==> src/rtl/clk_rst_ctrl_pkg.sv <==
// Shared types and default sizing for the clock-enable / reset sequencer.
package clk_rst_ctrl_pkg;

  typedef enum logic [1:0] {
    ST_IDLE,
    ST_SEQ,
    ST_RUN,
    ST_HOLD
  } state_e;

  localparam int DEF_NUM_CH      = 4;
  localparam int DEF_SYNC_STAGES = 2;
  localparam int DEF_CNT_W       = 8;
  localparam int DEF_DIV_W       = 8;
  localparam int DEF_HOLD_CYC    = 16;

  // Channel index width; a single channel still needs a 1-bit index.
  function automatic int idx_width(input int n);
    return (n > 1) ? $clog2(n) : 1;
  endfunction

endpackage

==> src/rtl/rst_sync.sv <==
// Reset synchroniser: asserts asynchronously, deasserts after SYNC_STAGES clock edges.
module rst_sync #(
  parameter int SYNC_STAGES = 2
) (
  input  logic clk,
  input  logic arst_n,
  output logic rst_n_o
);

  logic [SYNC_STAGES-1:0] sync_q;
  logic [SYNC_STAGES-1:0] sync_d;

  assign sync_d = {sync_q[SYNC_STAGES-2:0], 1'b1};

  // NOTE: sequential state uses non-blocking assignments so every flop samples pre-edge values.
  always_ff @(posedge clk or negedge arst_n) begin
    if (!arst_n) sync_q <= '0;
    else         sync_q <= sync_d;
  end

  assign rst_n_o = sync_q[SYNC_STAGES-1];

endmodule

==> src/rtl/clk_rst_ctrl.sv <==
// Sequenced per-channel reset release with per-channel divided clock-enable strobes.
module clk_rst_ctrl
  import clk_rst_ctrl_pkg::*;
#(
  parameter int NUM_CH      = DEF_NUM_CH,
  parameter int SYNC_STAGES = DEF_SYNC_STAGES,
  parameter int CNT_W       = DEF_CNT_W,
  parameter int DIV_W       = DEF_DIV_W,
  parameter int HOLD_CYC    = DEF_HOLD_CYC
) (
  input  logic                    clk,
  input  logic                    arst_n,
  input  logic                    start,
  input  logic                    sw_rst_req,
  input  logic [NUM_CH*CNT_W-1:0] ch_delay,
  input  logic [NUM_CH*DIV_W-1:0] ch_div,
  output logic [NUM_CH-1:0]       ch_rst_n,
  output logic [NUM_CH-1:0]       ch_clk_en,
  output logic                    busy,
  output logic                    done
);

  localparam int IDX_W = idx_width(NUM_CH);
  localparam logic [IDX_W-1:0] LAST_IDX = IDX_W'(NUM_CH - 1);

  logic rst_n;

  rst_sync #(
    .SYNC_STAGES(SYNC_STAGES)
  ) u_rst_sync (
    .clk    (clk),
    .arst_n (arst_n),
    .rst_n_o(rst_n)
  );

  state_e            state_q, state_d;
  logic [IDX_W-1:0]  idx_q, idx_d;
  logic [CNT_W-1:0]  cnt_q, cnt_d;
  logic [NUM_CH-1:0] rst_q, rst_d;
  logic              busy_q, busy_d;
  logic              done_q, done_d;

  // NOTE: every always_comb output gets a default first so no latch is inferred.
  always_comb begin
    state_d = state_q;
    idx_d   = idx_q;
    cnt_d   = cnt_q;
    rst_d   = rst_q;
    case (state_q)
      ST_IDLE: begin
        rst_d = '0;
        if (start) begin
          state_d = ST_SEQ;
          idx_d   = '0;
          cnt_d   = ch_delay[0 +: CNT_W];
        end
      end
      ST_SEQ: begin
        if (cnt_q == '0) begin
          rst_d[idx_q] = 1'b1;
          if (idx_q == LAST_IDX) begin
            state_d = ST_RUN;
          end else begin
            idx_d = idx_q + 1'b1;
            cnt_d = ch_delay[idx_d*CNT_W +: CNT_W];
          end
        end else begin
          cnt_d = cnt_q - 1'b1;
        end
      end
      ST_HOLD: begin
        rst_d = '0;
        if (cnt_q == '0) begin
          state_d = ST_SEQ;
          idx_d   = '0;
          cnt_d   = ch_delay[0 +: CNT_W];
        end else begin
          cnt_d = cnt_q - 1'b1;
        end
      end
      default: ;
    endcase
    // Software reset overrides everything, including a coincident start.
    if (sw_rst_req) begin
      state_d = ST_HOLD;
      idx_d   = '0;
      rst_d   = '0;
      cnt_d   = CNT_W'(HOLD_CYC - 1);
    end
    busy_d = (state_d == ST_SEQ) || (state_d == ST_HOLD);
    done_d = (state_d == ST_RUN);
  end

  always_ff @(posedge clk or negedge rst_n) begin
    if (!rst_n) begin
      state_q <= ST_IDLE;
      idx_q   <= '0;
      cnt_q   <= '0;
      rst_q   <= '0;
      busy_q  <= 1'b0;
      done_q  <= 1'b0;
    end else begin
      state_q <= state_d;
      idx_q   <= idx_d;
      cnt_q   <= cnt_d;
      rst_q   <= rst_d;
      busy_q  <= busy_d;
      done_q  <= done_d;
    end
  end

  // Dividers key off the next reset value so enables drop on the same edge as the reset.
  for (genvar i = 0; i < NUM_CH; i++) begin : g_div
    logic [DIV_W-1:0] div_q, div_d;
    logic [DIV_W-1:0] dcnt_q, dcnt_d;
    logic             en_q, en_d;

    always_comb begin
      div_d  = div_q;
      dcnt_d = dcnt_q;
      en_d   = 1'b0;
      if (!rst_d[i]) begin
        div_d  = '0;
        dcnt_d = '0;
      end else if (!rst_q[i]) begin
        div_d  = ch_div[i*DIV_W +: DIV_W];
        dcnt_d = '0;
      end else if (dcnt_q == div_q) begin
        dcnt_d = '0;
        en_d   = 1'b1;
      end else begin
        dcnt_d = dcnt_q + 1'b1;
      end
    end

    always_ff @(posedge clk or negedge rst_n) begin
      if (!rst_n) begin
        div_q  <= '0;
        dcnt_q <= '0;
        en_q   <= 1'b0;
      end else begin
        div_q  <= div_d;
        dcnt_q <= dcnt_d;
        en_q   <= en_d;
      end
    end

    assign ch_clk_en[i] = en_q;
  end

  assign ch_rst_n = rst_q;
  assign busy     = busy_q;
  assign done     = done_q;

endmodule

==> config.mk <==
export PLATFORM = asap7
export DESIGN_NAME = clk_rst_ctrl
export DESIGN_NICKNAME = d
export VERILOG_FILES = /design/src/rtl/clk_rst_ctrl_pkg.sv /design/src/rtl/rst_sync.sv /design/src/rtl/clk_rst_ctrl.sv
export SDC_FILE = /design/constraint.sdc
export NUM_CORES = 1
export LEC_CHECK = 0
export ABC_CLOCK_PERIOD_IN_PS = 260
export CORE_AREA = 1 1 10.8 18.2
export CORNER = BC
export CTS_BUF_LIST = BUFx8_ASAP7_75t_R
export DETAILED_ROUTE_END_ITERATION = 6
export DIE_AREA = 0 0 11.8 19.2
export DONT_BUFFER_PORTS = 1
export GPL_TIMING_DRIVEN = 0
export PLACE_DENSITY = 0.7
export SLEW_MARGIN = 10
export SYNTH_ARGS = -nofsm -noshare
export SYNTH_HDL_FRONTEND = slang
export SYNTH_HIERARCHICAL = 1
export SYNTH_MINIMUM_KEEP_SIZE = 0
export SYNTH_SLANG_ARGS = --single-unit
==> constraint.sdc <==
# times in ps, capacitances in fF
create_clock -name clk -period 260 [get_ports clk]
set_clock_uncertainty 15 [all_clocks]
set_input_delay 13 -clock clk [delete_from_list [all_inputs] [get_ports clk]]
set_output_delay 13 -clock clk [all_outputs]
set_load 2 [all_outputs]
==> results.sh, run 1 <==
export IMPL_arrival_ps=266
export IMPL_io_buffers=0
export IMPL_dieArea_um2=226.6
export IMPL_synth_top_cells_by_count="DFFASRHQNx1 (87), NAND2x1 (63), OA211x2 (42)"
export IMPL_grt_usage_pct=8.557
export IMPL_syn_area_per_cell_um2=0.1505
export IMPL_worstReg2RegStart="cnt_q[0]"
export IMPL_die_h_um=19.20
export IMPL_hold_end="idx_q[0]"
export IMPL_num_io_pins=78
export IMPL_synth_cell_area_um2=72.99
export IMPL_finalSetupViolCount=0
export IMPL_clockBufferDepth=2
export IMPL_fin_setup_tns_ps=0
export IMPL_outcome="completed"
export IMPL_path_class="reg2reg"
export IMPL_place_congestion=0.5419
export IMPL_cts_sinks=87
export IMPL_dp_hpwl_um=1074
export IMPL_grt_pass1_vias=5460
export IMPL_rows=63
export IMPL_worstMarginPinSlew_ps=244.9
export IMPL_power_density_mw_per_mm2=8095
export IMPL_ys_warnings_count=33
export IMPL_crit_fanout=10
export IMPL_vdd_drop_max_mv=3.725
export IMPL_min_path_type="in2reg"
export IMPL_synth_most_common_cell="DFFASRHQNx1"
export IMPL_cp_end_kind="flop"
export IMPL_worstPathRequired_ps=273
export IMPL_pre_cts_slack_ps=26.60
export IMPL_fin_area_um2=94.70
export IMPL_rr_endpoint="cnt_q[1]"
export IMPL_power_static_leakage_nw=51.36
export IMPL_first_pass_iters=3
export IMPL_cts_root_buf="BUFx8"
export IMPL_slew_viol_final=0
export IMPL_clk_pin_slew_worst_paths_ps=14
export IMPL_routedWlPerCell_um=1.764
export IMPL_r2r_setup_slack_ps=7
export IMPL_max_slew_margin_rel_pct=23.46
export IMPL_synth_seq_cells=87
export IMPL_grt_pass1_wl_um=2505
export IMPL_synthArstFlopShare_pct=100.0
export IMPL_start_kind="flop"
export IMPL_rr_worst_depth=9
export IMPL_holdCritStartpoint="start"
export IMPL_antenna_cells=0
export IMPL_grt_overflow_total=0
export IMPL_netlist_instances=485
export IMPL_period_share_pct=97.41
export IMPL_final_setup_worst_slack_ps=6.742
export IMPL_synthTopCellsByArea="DFFASRHQNx1 (45%), XNOR2x2 (7.7%), NAND2x1 (7.6%)"
export IMPL_ys_seq_area_share_pct=45.19
export IMPL_drive_gt1_share_pct=47.00
export IMPL_synth_top_area_share_pct=45.19
export IMPL_drt_iter0_drc=113
export IMPL_final_util_pct=56.96
export IMPL_ys_types=40
export IMPL_htree_num_levels=3
export IMPL_die_w_um=11.80
export IMPL_via_per_inst=6.192
export IMPL_hold_depth=5
export IMPL_numCtsBuffers=9
export IMPL_clock_latency_ps=42
export IMPL_drt_total_wl_um=1547
export IMPL_fp_coreArea_um2=166.3
export IMPL_vias=5430
export IMPL_clock_fmax_ghz=3.949
export IMPL_grt_max_degree=86
export IMPL_initial_utilization_pct=43.90
export IMPL_area_growth_pct=29.75
export IMPL_fin_crit_ps=253.3
export IMPL_rsz0062_at_grt="false"
export IMPL_drc=0
export IMPL_cts_tree="done"
export IMPL_hold_viol_final=0
export IMPL_place_area_um2=80.42
export IMPL_synth_ff_type="DFFASRHQNx1"
export IMPL_drtAntennaViolNets=0
export IMPL_yosys_area_top_type="DFFASRHQNx1"
export IMPL_nNetsFinal=814
export IMPL_maxCapViolCount=0
==> stage by stage <==
| stage | instances | hold WS, ps | total power [mW] |
|---|---|---|---|
| after floorplan | 571 | -18.90 | 0.3430 |
| after global placement | 697 | -18.86 | 0.3465 |
| after detailed placement | 697 | -18.84 | 0.3470 |
| after CTS | 856 | -13.60 | 0.7647 |
| after global routing | 877 | 1.521 | 0.7915 |
| final | 877 | 3.700 | 0.7666 |
==> placed cells by master, fill, tap and decap left out, types with 8 or more instances in the layout <==
| master | synthesis | final |
|---|---|---|
| AND2x2 | 34 | 34 |
| AND3x1 | 24 | 24 |
| AND4x1 | 11 | 11 |
| AO21x1 | 15 | 15 |
| AO22x1 | 10 | 10 |
| BUFx2 | 15 | 176 |
| BUFx8 | 0 | 10 |
| DFFASRHQNx1 | 87 | 87 |
| INVx1 | 36 | 36 |
| NAND2x1 | 63 | 63 |
| NOR2x1 | 14 | 14 |
| OA211x2 | 42 | 42 |
| OA21x2 | 9 | 9 |
| OAI21x1 | 8 | 8 |
| OR2x2 | 12 | 12 |
| OR3x1 | 16 | 16 |
| TIEHIx1 | 2 | 88 |
| XNOR2x2 | 35 | 35 |
| XOR2x2 | 9 | 9 |
==> sequential cells by signal, summed over array words and instances, names as in the netlist <==
| signal | count |
|---|---|
| cnt_q | 8 |
| u_rst_sync/sync_q | 2 |
| done | 1 |
| g_div.dcnt_q | 32 |
| idx_q | 2 |
| busy | 1 |
| g_div.en_q | 4 |
| state_q | 1 |
| ch_rst_n | 4 |
| g_div.div_q | 32 |
==> timing repair <==
action	4_1_cts	5_1_grt
endpoints found under the setup margin	0	1
gates resized for setup	0	0
hold buffers	143	18
endpoints found under the hold margin	66	10
setup buffers	0	3
==> logic make-up (layout without fill, tap and decap cells) <==
family	count (synthesis)	after routing	share of synthesized area, %
compound gates	99	99	15.94
xor+xnor	44	44	9.668
buf+inv	62	242	5.014
flops	87	87	45.19
other cells	2	88	0.1199
simple gates	191	191	24.07
==> where the power goes <==
group / switching (mW) / internal (mW) / total (mW)
combinational: 0.0465 / 0.0495 / 0.0960
clock: 0.193 / 0.188 / 0.382
sequential: 0.00137 / 0.287 / 0.289
==> area by class of cell <==
cell class,instances,area [µm²]
Buffer,21,1.764
Clock buffer,10,1.750
Clock inverter,6,0.5249
Fill cell,810,71.56
Inverter,41,1.895
Multi-Input combinational cell,334,36.26
Sequential cell,87,32.98
Tap cell,126,3.674
Tie cell,88,3.849
Timing Repair Buffer,164,12.00
==> metal layers <==
metal / vias up / routed length [µm] / track usage, % / share of wire [%]
M7: - / 0 / 0 / 0
M6: 0 / 0 / 0 / 0
M1: 2092 / - / - / -
M5: 2 / 66 / 3.296 / 4.3
M2: 3005 / 504 / 15.85 / 33
M4: 60 / 107 / 2.221 / 6.9
M3: 271 / 870 / 19.90 / 56
==> worst max-delay path: stages, from the launching register on <==
cell         delay, ps
DFFASRHQNx1         43
BUFx6f              17
AND5x2              40
AND2x2              22
AO21x1              22
BUFx3               27
AOI211x1            10
BUFx2               17
AOI22x1              9
BUFx2               15
==> worst max-delay path by stage <==
stage / from / end / slack [ps] / cells past startpoint
finish: cnt_q[0] / cnt_q[1] / 7 / 9
floorplan: cnt_q[0] / cnt_q[5] / 40 / 7
CTS: cnt_q[2] / cnt_q[1] / 7 / 8
detailed placement: cnt_q[2] / g_div[0].div_q[0] / 27 / 5
global route: cnt_q[0] / cnt_q[1] / 2 / 9
global placement: cnt_q[2] / cnt_q[5] / 27 / 6
Power figures use the tool's default switching activity.
==> run 2: changes to the inputs <==
Settings changed: CORE_AREA 1 1 10.8 18.2 to 1 1 12.1 20.5, DIE_AREA 0 0 11.8 19.2 to 0 0 13.1 21.5, PLACE_DENSITY 0.7 to 0.6.
==> run 2 against run 1 <==
Effect of this change: clock-buffer cell count decreased by 1; design area up 0.11%; clock power fell by 6.8%; combinational power shrank 1%; wire length up 3.4%; cell count grew 1.6%; power down 3.5%; global-route usage shrank 1.3 points; die area up 24%; critical path depth is the same; critical endpoint unchanged; largest cell class unchanged; largest power group unchanged.
==> results.sh, run 2 (synthesized netlist as in run 1, its figures left out) <==
export IMPL_path_class="reg2reg"
export IMPL_rr_endpoint="cnt_q[1]"
export IMPL_die_h_um=21.50
export IMPL_initial_utilization_pct=34.39
export IMPL_vias=5324
export IMPL_rows=71
export IMPL_htree_num_levels=3
export IMPL_routedWlPerCell_um=1.795
export IMPL_maxCapViolCount=0
export IMPL_drc=0
export IMPL_fp_coreArea_um2=212.2
export IMPL_max_slew_margin_rel_pct=22.78
export IMPL_grt_overflow_total=0
export IMPL_drtAntennaViolNets=0
export IMPL_cts_sinks=87
export IMPL_cp_endpoint="cnt_q[1]"
export IMPL_vdd_drop_max_mv=3.649
export IMPL_drive_gt1_share_pct=46.60
export IMPL_cp_end_kind="flop"
export IMPL_period_share_pct=97.64
export IMPL_area_growth_pct=29.89
export IMPL_worstPathRequired_ps=273
export IMPL_final_seq_area_um2=32.98
export IMPL_drt_total_wl_um=1599
export IMPL_fin_crit_ps=253.9
export IMPL_finalSetupViolCount=0
export IMPL_crit_path_start="cnt_q[0]"
export IMPL_final_cell_mix="BUFx2 (177), TIEHIx1 (88), DFFASRHQNx1 (87)"
export IMPL_slew_viol_final=0
export IMPL_numCtsBuffers=9
export IMPL_grt_pass1_wl_um=2607
export IMPL_worstMarginPinSlew_ps=247.1
export IMPL_power_density_mw_per_mm2=7803
export IMPL_num_io_pins=78
export IMPL_grt_usage_pct=7.280
export IMPL_start_kind="flop"
export IMPL_cts_root_buf="BUFx8"
export IMPL_r2r_setup_slack_ps=6
export IMPL_cts_tree="done"
export IMPL_largestRegisters="g_div.dcnt_q: 32 flops, g_div.div_q: 32 flops, cnt_q: 8 flops"
export IMPL_first_pass_iters=4
export IMPL_holdWs_ps=2.846
export IMPL_fin_setup_tns_ps=0
export IMPL_final_common_cell="BUFx2"
export IMPL_clockBufferDepth=2
export IMPL_drt_iter0_drc=136
export IMPL_dp_hpwl_um=1128
export IMPL_final_fill_count=1033
export IMPL_die_w_um=13.10
export IMPL_via_per_inst=5.975
export IMPL_io_buffers=0
export IMPL_worstReg2RegStart="cnt_q[0]"
export IMPL_dieArea_um2=281.7
export IMPL_outcome="completed"
export IMPL_min_path_type="in2reg"
export IMPL_antenna_cells=0
export IMPL_place_congestion=0.5675
export IMPL_clk_pin_slew_worst_paths_ps=15
export IMPL_grt_pass1_vias=5479
export IMPL_nNetsFinal=812
export IMPL_grt_max_degree=86
export IMPL_clock_fmax_ghz=3.939
export IMPL_multi_input_area_um2=36.26
export IMPL_rr_worst_depth=9
export IMPL_crit_fanout=10
export IMPL_rsz0062_at_grt="false"
export IMPL_arrival_ps=267
export IMPL_hold_viol_final=0
export IMPL_clock_latency_ps=42
export IMPL_power_static_leakage_nw=50.95
export IMPL_final_util_pct=44.67
## run 2: power by group
part | internal [mW] | total [mW] | switching, mW
sequential | 0.287 | 0.289 | 0.00164
clock | 0.170 | 0.356 | 0.187
combinational | 0.0486 | 0.0946 | 0.0460
total | 0.505 | 0.740 | 0.234
## run 2: what timing repair did
item	4_1_cts	5_1_grt
gates resized for setup	0	1
hold buffers	148	14
endpoints found under the setup margin	0	1
hold endpoints to repair	66	8
setup buffers	0	0
## run 2: metrics by stage
step,cells,power (mW),cell area (µm²),setup slack (ps)
finish,891,0.7397,94.80,6.130
global route,891,0.7662,94.80,1.704
CTS,877,0.7408,93.75,7.592
detailed placement,713,0.3475,80.89,25.17
global placement,713,0.3470,80.89,24.72
floorplan,571,0.3430,76.75,39.80
## run 2: final cells by class
class	instances	share of cell area, %
clock inverters	7	0.5229
inverters	41	1.999
multi-input cells	334	38.25
well taps	142	4.368
clock buffers	9	1.661
repair buffers	162	12.46
plain buffers	21	1.892
tie cells	88	4.060
flip-flops and latches	87	34.79
## run 2: how the worst min path moves through the flow
| stage | from | to | cells after the start |
|---|---|---|---|
| final | ch_div[27] | g_div[3].div_q[3] | 5 |
| after detailed placement | arst_n | u_rst_sync/sync_q[1] | 0 |
| after global placement | arst_n | u_rst_sync/sync_q[1] | 0 |
| after global routing | ch_delay[5] | cnt_q[5] | 4 |
| after CTS | ch_div[1] | g_div[0].div_q[1] | 3 |
| after floorplan | arst_n | u_rst_sync/sync_q[0] | 0 |
## run 2: worst max-delay path, stage by stage (launching register included)
cell	delay, ps
DFFASRHQNx1	43
BUFx6f	17
AND5x2	41
AND2x2	22
AO21x1	23
BUFx4f	25
AOI211x1	10
BUFx2	17
AOI22x1	9
BUFx2	14
## run 2: layer usage
metal | wire [µm] | GRT usage [%]
M5 | 59 | 2.586
M3 | 911 | 17.07
M6 | 0 | 0
M7 | 0 | 0
M4 | 116 | 2.094
M2 | 510 | 13.25
==> run 3: changes to the inputs <==
Settings changed: ABC_CLOCK_PERIOD_IN_PS 260 to 270.
Clock period 260 ps to 270 ps, I/O delays scaled along.
==> run 3 against run 2 <==
Effect of this change: maximum frequency is 2.1% lower; sequential share of layout area is 0.091 points higher; clock-buffer cell count stayed put; clock power is 3% lower; sequential cell count stayed put; die area stayed put; design area is 0.26% lower; setup slack better by 4.7 ps; hold slack worse by 1.3 ps; combinational power is 5.0% lower; core utilization is 0.12 points lower; critical path type unchanged; critical endpoint is now g_div[1].div_q[7].
==> results.sh, run 3 (synthesized netlist as in run 1, its figures left out) <==
export IMPL_outcome="completed"
export IMPL_min_path_type="in2reg"
export IMPL_max_slew_margin_rel_pct=19.43
export IMPL_grt_pass1_vias=5485
export IMPL_cts_resized=0
export IMPL_drt_total_wl_um=1592
export IMPL_clockBufferDepth=2
export IMPL_dp_hpwl_um=1128
export IMPL_final_fill_count=1031
export IMPL_htree_num_levels=3
export IMPL_area_growth_pct=29.55
export IMPL_antenna_cells=0
export IMPL_wl_m4_um=108
export IMPL_cts_root_buf="BUFx8"
export IMPL_nNetsFinal=809
export IMPL_cp_slowest_cell="DFFASRHQNx1"
export IMPL_numPlacedInstances=713
export IMPL_rows=71
export IMPL_final_common_cell="BUFx2"
export IMPL_crit_family="buffers and inverters"
export IMPL_slowest_delay_ps=56
export IMPL_grt_max_degree=86
export IMPL_place_area_um2=80.89
export IMPL_final_cells=888
export IMPL_drive_gt1_share_pct=46.38
export IMPL_cp_end_kind="flop"
export IMPL_slew_viol_final=0
export IMPL_initial_utilization_pct=34.39
export IMPL_period_share_pct=96.00
export IMPL_die_w_um=13.10
export IMPL_clock_latency_ps=42
export IMPL_maxCapViolCount=0
export IMPL_rsz0062_at_grt="false"
export IMPL_drtAntennaViolNets=0
export IMPL_fin_setup_tns_ps=0
export IMPL_vdd_drop_max_mv=3.522
export IMPL_grt_pass1_wl_um=2606
export IMPL_vias=5318
export IMPL_power_density_mw_per_mm2=7531
export IMPL_power_static_leakage_nw=50.80
export IMPL_crit_fanout=10
export IMPL_cts_sinks=87
export IMPL_place_congestion=0.5675
export IMPL_dieArea_um2=281.7
export IMPL_numCtsBuffers=9
export IMPL_largestRegisters="g_div.dcnt_q: 32 flops, g_div.div_q: 32 flops, cnt_q: 8 flops"
export IMPL_clk_pin_slew_worst_paths_ps=14
export IMPL_fin_area_um2=94.55
export IMPL_grt_usage_pct=7.275
export IMPL_final_cell_mix="BUFx2 (174), TIEHIx1 (88), DFFASRHQNx1 (87)"
export IMPL_first_pass_iters=4
export IMPL_io_buffers=0
export IMPL_clock_fmax_ghz=3.858
export IMPL_cts_tree="done"
export IMPL_wl_m2_um=519
export IMPL_die_h_um=21.50
export IMPL_path_buf_inv=4
export IMPL_start_kind="flop"
export IMPL_drt_iter0_drc=152
export IMPL_worstMarginPinSlew_ps=257.8
export IMPL_fp_coreArea_um2=212.2
export IMPL_routedWlPerCell_um=1.793
export IMPL_worstPathRequired_ps=284
export IMPL_grt_overflow_total=0
export IMPL_hold_viol_final=0
export IMPL_wl_m3_um=906
export IMPL_drc=0
export IMPL_fin_crit_ps=259.2
export IMPL_finalSetupViolCount=0
export IMPL_via_per_inst=5.989
export IMPL_num_io_pins=78
export IMPL_crit_chain="INVx2, NAND2x1, BUFx2, OR5x1, BUFx2, NAND2x1, OA211x2, BUFx2"
export IMPL_path_class="reg2reg"
export IMPL_cpMostUsedCell="BUFx2"
export IMPL_arrival_ps=274
[run 3: layout make-up]
| cell class | instances | area [µm²] | area share [%] |
|---|---|---|---|
| Tie cell | 88 | 3.849 | 4.071 |
| Tap cell | 142 | 4.141 | 4.379 |
| Clock inverter | 7 | 0.4957 | 0.5243 |
| Inverter | 41 | 1.895 | 2.005 |
| Timing Repair Buffer | 159 | 11.59 | 12.26 |
| Multi-Input combinational cell | 334 | 36.26 | 38.35 |
| Buffer | 21 | 1.764 | 1.866 |
| Sequential cell | 87 | 32.98 | 34.88 |
| Clock buffer | 9 | 1.575 | 1.665 |
[run 3: layer usage]
metal	track usage, %	part of all wire (%)	vias to the layer above
M1	-	-	2082
M2	13.27	33	2954
M3	17.02	57	227
M4	2.094	6.8	55
M5	2.586	3.6	0
M6	0	0	0
M7	0	0	-
[run 3: tightest hold or removal path, cell delays in order]
cell and delay (ps):
BUFx2 11, BUFx2 13, OA211x2 21, BUFx2 13
[run 3: path summary, 6_finish.rpt]
check,start,to,slack (ps),cells after the start
max reg2reg,busy,g_div[1].div_q[7],11,8
max in group asynchronous,u_rst_sync/sync_q[1],g_div[0].div_q[4],124,1
min,ch_div[5],g_div[0].div_q[5],2,4
min reg2reg,u_rst_sync/sync_q[0],u_rst_sync/sync_q[1],20,1
max,busy,g_div[1].div_q[7],11,8
min in group asynchronous,arst_n,u_rst_sync/sync_q[1],4,6
[run 3: timing repair]
item,CTS,global route
setup buffers,0,0
hold buffers,147,12
endpoints found under the hold margin,66,8
[run 3: power breakdown]
group	internal (mW)	total [mW]	switching, mW
Combinational	0.0458	0.0899	0.0440
Sequential	0.277	0.278	0.00156
Clock	0.163	0.344	0.181
Total	0.486	0.712	0.226
[run 3: metrics by stage]
step           hold slack, ps  total power [mW]  util, %  worst slack, ps
6_report                1.550            0.7121    44.56            10.80
5_1_grt              -0.05428            0.7368    44.56            5.838
4_1_cts                -13.05            0.7127    44.14            15.22
3_5_place_dp           -18.36            0.3346    38.12            35.17
3_3_place_gp           -18.36            0.3342    38.12            34.72
2_1_floorplan          -18.40            0.3303        -            49.80
